--- config.mk ---
export PLATFORM = ihp-sg13g2
export DESIGN_NAME = nn_job_dispatcher
export DESIGN_NICKNAME = d
export VERILOG_FILES = /design/src/rtl/nn_job_dispatcher.sv
export SDC_FILE = /design/constraint.sdc
export NUM_CORES = 1
export LEC_CHECK = 0
export ABC_AREA = 1
export BUFFER_PORTS_ARGS = -buffer_cell sg13g2_buf_1
export CAP_MARGIN = 20
export CELL_PAD_IN_SITES_DETAIL_PLACEMENT = 0
export CELL_PAD_IN_SITES_GLOBAL_PLACEMENT = 1
export CORE_MARGIN = 20
export CORE_UTILIZATION = 44
export DETAILED_ROUTE_END_ITERATION = 16
export PLACE_DENSITY = 0.95
export SLEW_MARGIN = 0
export SYNTH_ARGS = -nofsm -noshare
export SYNTH_HDL_FRONTEND = slang
export SYNTH_SLANG_ARGS = --single-unit
--- constraint.sdc ---
create_clock -name clk_i -period 2.25 [get_ports clk_i]
set_input_delay 0.45 -clock clk_i [delete_from_list [all_inputs] [get_ports clk_i]]
set_output_delay 0.45 -clock clk_i [all_outputs]
set_load 0.02 [all_outputs]
--- src/rtl/nn_job_dispatcher.sv ---
// Initiator-side job dispatcher for the neuron engine: packs four serial words
// into x1..x4, pulses start, waits for done (with watchdog) and returns the result.
`timescale 1ns/1ps
module nn_job_dispatcher #(
  parameter int unsigned N       = 32,
  parameter int unsigned TIMEOUT = 1024
) (
  input  logic         clk_i,
  input  logic         rst_ni,
  input  logic         in_valid_i,
  input  logic [N-1:0] in_data_i,
  output logic         in_ready_o,
  output logic         nn_start_o,
  output logic [N-1:0] nn_x1_o,
  output logic [N-1:0] nn_x2_o,
  output logic [N-1:0] nn_x3_o,
  output logic [N-1:0] nn_x4_o,
  input  logic         nn_done_i,
  input  logic [N-1:0] nn_out_i,
  output logic         res_valid_o,
  output logic [N-1:0] res_data_o,
  output logic         res_timeout_o,
  input  logic         res_ready_i,
  output logic         busy_o
);

  localparam int unsigned TW = $clog2(TIMEOUT + 1);

  typedef enum logic [1:0] {
    S_COLLECT = 2'd0,
    S_START   = 2'd1,
    S_WAIT    = 2'd2,
    S_RESULT  = 2'd3
  } state_e;

  state_e        state_q;
  logic [1:0]    idx_q;
  logic [TW-1:0] timer_q;
  logic [TW-1:0] timer_d;
  logic          in_ready_q;
  logic          nn_start_q;
  logic [N-1:0]  x1_q, x2_q, x3_q, x4_q;
  logic          res_valid_q;
  logic [N-1:0]  res_data_q;
  logic          res_timeout_q;
  logic          busy_q;
  logic          accept_c;

  assign accept_c = in_valid_i & in_ready_q;
  // Expiry is judged on the incremented count, so the result appears
  // TIMEOUT cycles after the start pulse.
  assign timer_d  = timer_q + TW'(1);

  always_ff @(posedge clk_i or negedge rst_ni) begin
    if (!rst_ni) begin
      state_q       <= S_COLLECT;
      idx_q         <= 2'd0;
      timer_q       <= '0;
      in_ready_q    <= 1'b0;
      nn_start_q    <= 1'b0;
      x1_q          <= '0;
      x2_q          <= '0;
      x3_q          <= '0;
      x4_q          <= '0;
      res_valid_q   <= 1'b0;
      res_data_q    <= '0;
      res_timeout_q <= 1'b0;
      busy_q        <= 1'b0;
    end else begin
      unique case (state_q)
        S_COLLECT: begin
          in_ready_q <= 1'b1;
          if (accept_c) begin
            unique case (idx_q)
              2'd0:    x1_q <= in_data_i;
              2'd1:    x2_q <= in_data_i;
              2'd2:    x3_q <= in_data_i;
              default: x4_q <= in_data_i;
            endcase
            idx_q <= idx_q + 2'd1;
            if (idx_q == 2'd3) begin
              state_q    <= S_START;
              in_ready_q <= 1'b0;
              nn_start_q <= 1'b1;
              busy_q     <= 1'b1;
            end
          end
        end
        // Any done seen here belongs to a previous job and is dropped.
        S_START: begin
          nn_start_q <= 1'b0;
          timer_q    <= '0;
          state_q    <= S_WAIT;
        end
        S_WAIT: begin
          timer_q <= timer_d;
          if (nn_done_i) begin
            res_data_q    <= nn_out_i;
            res_timeout_q <= 1'b0;
            res_valid_q   <= 1'b1;
            state_q       <= S_RESULT;
          end else if (timer_d == TW'(TIMEOUT - 1)) begin
            res_data_q    <= '0;
            res_timeout_q <= 1'b1;
            res_valid_q   <= 1'b1;
            state_q       <= S_RESULT;
          end
        end
        S_RESULT: begin
          if (res_ready_i) begin
            res_valid_q <= 1'b0;
            idx_q       <= 2'd0;
            in_ready_q  <= 1'b1;
            busy_q      <= 1'b0;
            state_q     <= S_COLLECT;
          end
        end
        default: state_q <= S_COLLECT;
      endcase
    end
  end

  assign in_ready_o    = in_ready_q;
  assign nn_start_o    = nn_start_q;
  assign nn_x1_o       = x1_q;
  assign nn_x2_o       = x2_q;
  assign nn_x3_o       = x3_q;
  assign nn_x4_o       = x4_q;
  assign res_valid_o   = res_valid_q;
  assign res_data_o    = res_data_q;
  assign res_timeout_o = res_timeout_q;
  assign busy_o        = busy_q;

endmodule

==> run_results.csv, run 1 <==
group,metric,value,unit
logic_synthesis,yosys.area.top_type_share,0.668,
logic_synthesis,ys_types,22,
power_and_ir_drop,combPwrFrac,0.228,
sta,worst_pin_slew,0.324,ns
drt,postRouteAntennaNets,0,
critical_path,cp.arrival,1.83,ns
sta,skew,0.0155,ns
sta,finalCritPeriodShare,0.705,
floorplanning,fp.dieH,213,um
final_layout,final_cells,1055,
min_path,min_path_cells,3,
sta,holdWs,0.250,ns
clock_network,postCtsHoldBufs,0,
drt,routed_wl,29200,um
logic_synthesis,ys_top_cells_by_area,"dfrbpq_1, nand2_1, o21ai_1",
grt,grt_pass1_vias,6170,
critical_path,end_kind,"flip-flop",
sta,drv_fanout,1,
floorplanning,die-area,0.0455,sq mm
sta,period_minus_slack,1.59,ns
floorplanning,nWellTaps,0,
logic_synthesis,yosysTopAreaCell,"dfrbpq_1",
critical_path,critPathMaxStageDelay,0.28,ns
power_and_ir_drop,p_int,9260,uW
clock_network,cts_setup_buffers,0,
sta,setup-violations-final,0,
power_and_ir_drop,seqPwrFrac,0.527,
floorplanning,coreArea,0.0294,sq mm
clock_network,cts_buffers,49,
critical_path,reg2reg_setup_slack,0.66,ns
placed_design,io_buffers,233,
critical_path,reg2reg_to,"res_data_o[12]$_DFFE_PN0P_",
power_and_ir_drop,p_total,12700,uW
drt,wl_per_cell,27.7,um
grt,grt_usage,0.0859,
final_layout,fill_cells,1526,
clock_network,h-tree-depth,5,
run,drv_cap,0,
status,outcome,"finished with violations",
floorplanning,die_x,213,um
clock_network,root_buffer,"buf_8",
final_layout,final_nets,1114,
placed_design,hpwlAfterDp,23200,um
sta,hold_viol,0,
power_and_ir_drop,vdd_drop_max,7.46,mV
power_and_ir_drop,pwr-share-clk,0.245,
min_path,hp-class,"input pin to flip-flop",
drt,drt_iter0_drc,259,
placed_design,place_congestion,0.620,
sta,relSlewSlack,0.871,
drt,drc,0,
final_layout,n_antenna_cell,0,
status,violations,"max-fanout violations",
floorplanning,initial_core_util,0.449,
critical_path,r2r-start,"state_q[1]$_DFFE_PN0P_",
grt,grt_overflow,0,
critical_path,path_cells,"inv_1 -> nor2_1 -> nand2_1 -> buf_1 -> buf_1 -> buf_1 -> nand3_1 -> nand2_1",
logic_synthesis,syn-cell-area,0.0132,sq mm
placed_design,dp.cells,994,
clock_network,clock_path_buffers,3,
critical_path,critPathMostFrequentCell,"buf_1",
critical_path,worstSetupStartpointType,"flip-flop",
logic_synthesis,ys_warn_count,1,
grt,antenna_found_initial,0,
sta,rsz0062_at_grt,"false",
sta,fin_tns_setup,0,ns
grt,grt_max_degree,17,
power_and_ir_drop,p_switching,3490,uW
power_and_ir_drop,p_sw_frac,0.273,
logic_synthesis,ys_ff_latch,180,
logic_synthesis,synth_fp_nets,781,
critical_path,criticalPathCategory,"flip-flop to flip-flop",
logic_synthesis,syn_area_per_cell,18.6,sq um
sta,drv_slew,0,
logic_synthesis,synth_seq_area_share,0.668,
power_and_ir_drop,power_density,764,mW/mm^2
grt,grt_pass1_wl,44400,um
critical_path,critPathMaxFanout,8,
sta,fmax,0.631,GHz
critical_path,r2r_cells,8,
floorplanning,ios,234,
clock_network,clock_sink_count,180,
critical_path,critPathLaunch,"state_q[1]$_DFFE_PN0P_",
logic_synthesis,synthCells,712,
final_layout,drive_gt1_frac,0.0588,
drt,dr_total_vias,5862,
drt,firstDrtPassIters,4,
critical_path,required,2.50,ns
critical_path,crit_path_top_delay_cell,"nand2_1",
drt,vias_per_cell,5.56,
clock_network,cts-resized-gates,0,
power_and_ir_drop,leakage,0.910,uW
clock_network,clk_pin_slew,0.03,ns
clock_network,clk_latency,0.38,ns
floorplanning,rows,45,
critical_path,crit_path_end,"res_data_o[12]$_DFFE_PN0P_",
clock_network,cts_tree,"done",
final_layout,areaGrowthSynthToFinish,26.3,%
-- flip-flops by register name (all words and copies together), names as in the netlist --
name	flops
in_ready_o	1
busy_o	1
nn_x4_o	32
nn_x2_o	32
nn_start_o	1
res_data_o	32
timer_q	11
res_timeout_o	1
state_q	2
idx_q	2
nn_x1_o	32
res_valid_o	1
nn_x3_o	32
-- routing by layer --
layer | up-vias | global-route usage | wire length (um) | part of all wire
Metal1 | 3144 | - | - | -
Metal5 | - | 0 | 0 | 0
Metal4 | 0 | 0 | 167 | 0.0057
Metal2 | 2666 | 0.190 | 13900 | 0.48
Metal3 | 52 | 0.156 | 15100 | 0.52
-- cells by family after synthesis --
family                 Yosys count  share of synthesized area
AO/OA/AOI/OAI                  151                      0.104
XOR/XNOR                         1                    0.00110
buffers and inverters           90                     0.0570
flip-flops                     180                      0.668
AND/OR/NAND/NOR                290                      0.170
-- synth_stat cells --
master / instances
nor3_2: 1
nand2_2: 3
nand4_1: 2
nand2_1: 214
dfrbpq_1: 180
inv_1: 50
nor2_2: 5
buf_4: 8
buf_2: 1
a21o_1: 1
buf_8: 1
a21oi_1: 9
nor3_1: 3
buf_16: 3
nand3b_1: 1
nor2_1: 12
nor2b_1: 2
o21ai_1: 141
buf_1: 27
nand2b_1: 1
xnor2_1: 1
nand3_1: 46
-- final cells by class --
cell class / instances / area [sq um] / share of cell area
sequential: 180 / 8820 / 0.529
multi-input combinational: 442 / 3640 / 0.218
inverter: 50 / 272 / 0.0163
clock buffer: 49 / 1500 / 0.0902
clock inverter: 12 / 65.3 / 0.00392
timing repair buffer: 322 / 2380 / 0.143
-- worst min path at each step --
stage / from / to
final: nn_out_i[14] / res_data_o[14]$_DFFE_PN0P_
after global routing: nn_out_i[20] / res_data_o[20]$_DFFE_PN0P_
after CTS: nn_out_i[20] / res_data_o[20]$_DFFE_PN0P_
after detailed placement: nn_x3_o[16]$_DFFE_PN0P_ / nn_x3_o[16]$_DFFE_PN0P_
after global placement: nn_x2_o[6]$_DFFE_PN0P_ / nn_x2_o[6]$_DFFE_PN0P_
after floorplan: timer_q[10]$_DFFE_PN0P_ / timer_q[10]$_DFFE_PN0P_
-- worst max-delay path: cells and delay by family, from the launching register on --
family,cells,cell delay [ns]
buffers and inverters,4,0.58
and+or+nand+nor,4,0.67
DFF,1,0.22
-- power by group through the flow --
stage / Clock [uW] / Combinational, uW / Sequential (uW)
floorplan: 0 / 1010 / 7360
global placement: 0 / 2860 / 6710
detailed placement: 0 / 2940 / 6740
CTS: 3160 / 2940 / 6720
global route: 3300 / 3210 / 6820
finish: 3120 / 2910 / 6710
-- metrics by stage --
| stage | utilization | setup WS (ns) | area [sq um] |
|---|---|---|---|
| after floorplan | - | 0.992 | 13200 |
| after global placement | 0.514 | 0.622 | 15100 |
| after global routing | 0.568 | 0.520 | 16700 |
| final | 0.568 | 0.665 | 16700 |
| after detailed placement | 0.514 | 0.552 | 15100 |
| after CTS | 0.568 | 0.664 | 16700 |
-- cell usage in the layout (no fill, tap or decap), drive strengths merged --
| cell | netlist | final |
|---|---|---|
| a21oi | 9 | 9 |
| dfrbpq | 180 | 180 |
| nand4 | 2 | 2 |
| nor2 | 17 | 17 |
| nand2b | 1 | 1 |
| o21ai | 141 | 141 |
| inv | 50 | 62 |
| xnor2 | 1 | 1 |
| nor2b | 2 | 2 |
| nor3 | 4 | 4 |
| nand2 | 217 | 217 |
| a21o | 1 | 1 |
| nand3 | 46 | 46 |
| nand3b | 1 | 1 |
| buf | 40 | 371 |
(Power assumes the default switching activity.)
==> run 2, diff against run 1 <==
--- a/config.mk
+++ b/config.mk
@@ -11,9 +11,9 @@
 export CELL_PAD_IN_SITES_DETAIL_PLACEMENT = 0
 export CELL_PAD_IN_SITES_GLOBAL_PLACEMENT = 1
 export CORE_MARGIN = 20
-export CORE_UTILIZATION = 44
+export CORE_UTILIZATION = 37
 export DETAILED_ROUTE_END_ITERATION = 16
-export PLACE_DENSITY = 0.95
+export PLACE_DENSITY = 0.85
 export SLEW_MARGIN = 0
 export SYNTH_ARGS = -nofsm -noshare
 export SYNTH_HDL_FRONTEND = slang
==> constraint.sdc (replaced) <==
create_clock -name clk_i -period 1.3 [get_ports clk_i]
set_input_delay 0.26 -clock clk_i [delete_from_list [all_inputs] [get_ports clk_i]]
set_output_delay 0.26 -clock clk_i [all_outputs]
set_load 0.02 [all_outputs]
==> run 2 against run 1 <==
Combinational power increased by 82%. Design area increased by 3.6%. Sequential power up 73%. Clock power grew 73%. Die area grew 15%. Register-to-register slack lost 0.66 ns. Power increased by 75%. Sequential share of layout area is 1.8 points lower. Global-route usage fell by 0.93 points. Critical endpoint is now res_data_o[26]$_DFFE_PN0P_. Utilization decreased by 7.3 points. The run still ends with max-fanout violations unresolved.
==> run_results.csv, run 2 (same netlist as run 1, synthesis figures left out) <==
group,metric,value,unit
status,outcome,"finished with violations",
status,violations,"max-fanout violations",
drt,drc,0,
drt,wl_per_cell,28.1,um
min_path,min_path_cells,3,
min_path,hp-class,"input pin to flip-flop",
placed_design,place_congestion,0.606,
critical_path,reg2reg_setup_slack,0.0008,ns
floorplanning,coreArea,0.0349,sq mm
power_and_ir_drop,power_density,1290,mW/mm^2
sta,drv_slew,0,
placed_design,dp.cells,1024,
drt,dr_total_vias,5960,
clock_network,cts_buffers,49,
power_and_ir_drop,vdd_drop_max,21.0,mV
final_layout,areaGrowthSynthToFinish,30.8,%
critical_path,cp.arrival,1.55,ns
clock_network,h-tree-depth,5,
grt,globalRoutemetal3Util,0.144,
floorplanning,die_x,229,um
clock_network,clk_pin_slew,0.03,ns
floorplanning,fp.dieH,229,um
placed_design,io_buffers,233,
final_layout,multiInputGateArea,0.00364,sq mm
critical_path,criticalPathCategory,"flip-flop to flip-flop",
min_path,min-delay-start,"nn_out_i[29]",
critical_path,reg2reg_to,"res_data_o[26]$_DFFE_PN0P_",
critical_path,path_buf_inv,3,
final_layout,final_core_util,0.495,
sta,worst_pin_slew,0.257,ns
critical_path,critPathLaunch,"timer_q[2]$_DFFE_PN0P_",
final_layout,fill_cells,2017,
sta,rsz0062_at_grt,"true",
clock_network,root_buffer,"buf_8",
grt,grt_pass1_vias,6360,
floorplanning,die-area,0.0524,sq mm
critical_path,worstSetupStartpointType,"flip-flop",
critical_path,r2r_cells,12,
sta,finalCritPeriodShare,0.999,
critical_path,r2r-start,"timer_q[2]$_DFFE_PN0P_",
sta,setup-violations-final,0,
final_layout,final_cell_mix,"buf_1, nand2_1, dfrbpq_1",
drt,firstDrtPassIters,5,
final_layout,final_nets,1153,
clock_network,cts_tree,"done",
critical_path,critPathMaxStageDelay,0.18,ns
floorplanning,nWellTaps,0,
min_path,hold_end,"res_data_o[29]$_DFFE_PN0P_",
sta,period_minus_slack,1.30,ns
critical_path,critPathMaxFanout,7,
critical_path,path_cells,"nand2_2 -> nor2_2 -> nand4_1 -> buf_2 -> nor2_2 -> nor2_1 -> nor2_2 -> nand3_1 -> buf_8 -> buf_2 -> nand3_1 -> nand2_1",
grt,grt_util_metal2,0.164,
floorplanning,initial_core_util,0.378,
sta,skew,0.00568,ns
grt,top_usage_layer,"Metal2",
grt,grt_use_metal4,0,
floorplanning,ios,234,
critical_path,path_delay_family,"simple AND/OR/NAND/NOR gates",
final_layout,register_area,0.00883,sq mm
run,drv_cap,0,
drt,vias_per_cell,5.45,
critical_path,crit_path_top_delay_cell,"dfrbpq_2",
final_layout,final_common_cell,"buf_1",
grt,grt_pass1_wl,45300,um
clock_network,clock_path_buffers,3,
clock_network,clk_latency,0.37,ns
sta,drv_fanout,1,
power_and_ir_drop,leakage,1.21,uW
sta,fin_tns_setup,0,ns
floorplanning,rows,49,
grt,grt_usage,0.0766,
critical_path,required,1.55,ns
final_layout,n_antenna_cell,0,
sta,fin_ws,0.000797,ns
power_and_ir_drop,p_total,22300,uW
sta,fmax,0.770,GHz
critical_path,critPathMostFrequentCell,"nor2_2",
grt,grt_max_degree,17,
sta,hold_viol,0,
sta,relSlewSlack,0.897,
clock_network,clock_sink_count,180,
drt,routed_wl,30700,um
placed_design,preCtsSetupSlack,-0.0580,ns
placed_design,hpwlAfterDp,24700,um
critical_path,end_kind,"flip-flop",
grt,antenna_found_initial,0,
drt,postRouteAntennaNets,0,
drt,drt_iter0_drc,218,
final_layout,final_cells,1094,
grt,grt_overflow,0,
final_layout,drive_gt1_frac,0.101,
## run 2: routing by layer
layer / wire length, um / up-vias
Metal5: 28 / -
Metal4: 253 / 2
Metal3: 16100 / 38
Metal2: 14400 / 2706
Metal1: - / 3214
## run 2: report_power, final
group	switching (uW)	internal (uW)
Sequential	833	10800
Clock	1740	3680
Combinational	3540	1750
Total	6110	16200
## run 2: timing repair
| action | 4_1_cts | 5_1_grt |
|---|---|---|
| hold buffers | 0 | 0 |
| cloned | 0 | 0 |
| setup buffers | 1 | 8 |
| resized for setup | 1 | 20 |
| setup endpoints to repair | 25 | 54 |
| pin swaps | 0 | 6 |
## run 2: how the worst max path moves through the flow
stage	to	cells past startpoint
after global routing	res_data_o[20]$_DFFE_PN0P_	12
after global placement	res_data_o[5]$_DFFE_PN0P_	10
after CTS	res_data_o[26]$_DFFE_PN0P_	11
after detailed placement	res_data_o[20]$_DFFE_PN0P_	10
final	res_data_o[26]$_DFFE_PN0P_	12
after floorplan	res_data_o[23]$_DFFE_PN0P_	11
## run 2: worst reg2reg max path: cells and delay by family, from the launching register on
family        cells  stage delay (ns)
simple gates      9             0.63
buf+inv           3             0.36
flops             1             0.18
## run 2: final cells by class
| class | instances | share of cell area |
|---|---|---|
| inverter | 50 | 0.0158 |
| timing repair buffer | 361 | 0.172 |
| clock inverter | 12 | 0.00378 |
| multi-input combinational | 442 | 0.211 |
| clock buffer | 49 | 0.0871 |
| sequential | 180 | 0.511 |
## run 2: per-stage QoR
step	hold WS (ns)	instance area [sq um]
6_report	0.0570	17300
5_1_grt	0.0371	17300
4_1_cts	0.0309	17100
3_5_place_dp	0.279	15500
3_3_place_gp	0.274	15500
2_1_floorplan	0.271	13200
==> run 3, diff against run 2 <==
--- a/config.mk
+++ b/config.mk
@@ -6,14 +6,15 @@
 export NUM_CORES = 1
 export LEC_CHECK = 0
 export ABC_AREA = 1
-export BUFFER_PORTS_ARGS = -buffer_cell sg13g2_buf_1
 export CAP_MARGIN = 20
 export CELL_PAD_IN_SITES_DETAIL_PLACEMENT = 0
 export CELL_PAD_IN_SITES_GLOBAL_PLACEMENT = 1
 export CORE_MARGIN = 20
-export CORE_UTILIZATION = 37
+export CORE_UTILIZATION = 43
 export DETAILED_ROUTE_END_ITERATION = 16
+export DONT_BUFFER_PORTS = 1
 export PLACE_DENSITY = 0.85
+export SKIP_CTS_REPAIR_TIMING = 1
 export SLEW_MARGIN = 0
 export SYNTH_ARGS = -nofsm -noshare
 export SYNTH_HDL_FRONTEND = slang
==> run 3 against run 2 <==
Critical path depth decreased by 1. Maximum frequency is 4.1% lower. Largest cell class unchanged. Final cell count fell by 23%. Flip-flop and latch count is the same. Hold slack got worse by 0.057 ns. Via count down 11%. Clock power hardly changed. Register-to-register slack worse by 0.06 ns. Sequential power rose by 15%. The run ends with max-fanout violations, negative setup slack unresolved. Clock skew is 0.013 ns higher. First-iteration DRC count grew 35%. Non-clock buffer count decreased by 252.
==> run_results.csv, run 3 (same netlist as run 1, synthesis figures left out) <==
group,metric,value,unit
status,outcome,"finished with violations",
status,violations,"max-fanout violations, negative setup slack",
power_and_ir_drop,vdd_drop_max,21.2,mV
sta,skew,0.0182,ns
grt,grt_pass1_vias,5228,
final_layout,final_common_cell,"nand2_1",
sta,drv_fanout,1,
drt,dr_total_vias,5287,
grt,antenna_found_initial,0,
drt,vias_per_cell,6.28,
grt,grt_max_degree,181,
placed_design,dp.cells,752,
sta,finalCritPeriodShare,1.04,
final_layout,n_antenna_cell,0,
sta,fin_tns_setup,-0.0776,ns
grt,grt_overflow,0,
placed_design,io_buffers,0,
power_and_ir_drop,leakage,1.01,uW
clock_network,cts_buffers,49,
floorplanning,initial_core_util,0.444,
critical_path,critPathLaunch,"timer_q[2]$_DFFE_PN0P_",
drt,drc,0,
clock_network,cts_tree,"done",
run,drv_cap,0,
drt,firstDrtPassIters,4,
drt,dr_wl_metal4,585,um
sta,worst_pin_slew,0.270,ns
floorplanning,die-area,0.0463,sq mm
floorplanning,coreArea,0.0297,sq mm
floorplanning,fp.dieH,215,um
sta,setup-violations-final,2,
drt,drt_iter0_drc,295,
floorplanning,die_x,215,um
critical_path,path_delay_family,"simple AND/OR/NAND/NOR gates",
sta,hold_viol,0,
critical_path,reg2reg_to,"res_data_o[12]$_DFFE_PN0P_",
floorplanning,rows,45,
clock_network,root_buffer,"buf_8",
floorplanning,ios,234,
placed_design,place_congestion,0.599,
critical_path,path_buf_inv,3,
drt,wl_metal2,13600,um
drt,routed_wl,28900,um
sta,fmax,0.738,GHz
sta,rsz0062_at_grt,"true",
final_layout,final_cells,842,
critical_path,required,1.55,ns
grt,grt_usage,0.0785,
critical_path,critPathMaxStageDelay,0.19,ns
final_layout,multiInputGateArea,0.00365,sq mm
floorplanning,nWellTaps,0,
critical_path,critPathMaxFanout,8,
final_layout,drive_gt1_frac,0.109,
clock_network,clk_pin_slew,0.03,ns
critical_path,r2r_cells,11,
placed_design,hpwlAfterDp,20900,um
sta,fin_ws,-0.0549,ns
clock_network,clk_latency,0.38,ns
final_layout,register_area,0.00883,sq mm
final_layout,final_nets,901,
drt,wl_per_cell,34.3,um
final_layout,fill_cells,1581,
critical_path,end_kind,"flip-flop",
critical_path,path_cells,"nand2_2 -> nor2_2 -> nand4_1 -> buf_2 -> nor3_2 -> nor2_2 -> nand3_1 -> buf_4 -> buf_4 -> nand3_1 -> nand2_1",
sta,drv_slew,0,
min_path,hp-class,"input pin to async pin",
sta,period_minus_slack,1.35,ns
critical_path,crit_path_end,"res_data_o[12]$_DFFE_PN0P_",
critical_path,crit_path_top_delay_cell,"dfrbpq_2",
critical_path,criticalPathCategory,"flip-flop to flip-flop",
critical_path,worstSetupStartpointType,"flip-flop",
drt,postRouteAntennaNets,0,
critical_path,r2r-start,"timer_q[2]$_DFFE_PN0P_",
clock_network,h-tree-depth,5,
critical_path,cp.arrival,1.60,ns
grt,grt_pass1_wl,40400,um
clock_network,clock_path_buffers,3,
final_layout,areaGrowthSynthToFinish,17.0,%
drt,dr_wl_metal3,14700,um
sta,relSlewSlack,0.892,
clock_network,clock_sink_count,180,
critical_path,path_depth,11,
critical_path,reg2reg_setup_slack,-0.05,ns
power_and_ir_drop,power_density,1370,mW/mm^2
final_layout,final_cell_mix,"nand2_1, dfrbpq_1, o21ai_1",
run 3: final cells by class:
class,count,share of cell area
clock inverter,12,0.00422
timing repair buffer,109,0.0741
clock buffer,49,0.0973
sequential,180,0.571
multi-input combinational,442,0.236
inverter,50,0.0176
run 3: report_power, final:
group / internal, uW / total [uW] / switching, uW
Sequential: 10800 / 13300 / 2510
Combinational: 1010 / 2460 / 1450
Clock: 3680 / 5440 / 1770
Total: 15500 / 21200 / 5730
run 3: per-layer routing:
metal / part of all wire / global-route usage
Metal2: 0.47 / 0.173
Metal3: 0.51 / 0.143
Metal4: 0.020 / 0.000481
Metal5: 0 / 0
run 3: worst min path at each step:
stage	start	to	cells past startpoint
finish	rst_ni	res_data_o[20]$_DFFE_PN0P_	0
global route	nn_out_i[23]	res_data_o[23]$_DFFE_PN0P_	2
CTS	nn_out_i[15]	res_data_o[15]$_DFFE_PN0P_	2
detailed placement	timer_q[6]$_DFFE_PN0P_	timer_q[6]$_DFFE_PN0P_	2
global placement	timer_q[6]$_DFFE_PN0P_	timer_q[6]$_DFFE_PN0P_	2
floorplan	timer_q[10]$_DFFE_PN0P_	timer_q[10]$_DFFE_PN0P_	1
run 3: per-stage QoR:
stage	total power (uW)	area, sq um	worst slack, ns	hold slack [ns]	util
after floorplan	14500	13200	0.0991	0.271	-
after global placement	15700	13400	-0.0191	0.282	0.451
after detailed placement	15800	13400	-0.0882	0.299	0.451
after CTS	21300	15000	-0.0866	-0.0252	0.504
after global routing	22200	15500	-0.103	0.00214	0.520
final	21200	15500	-0.0549	0.000342	0.520
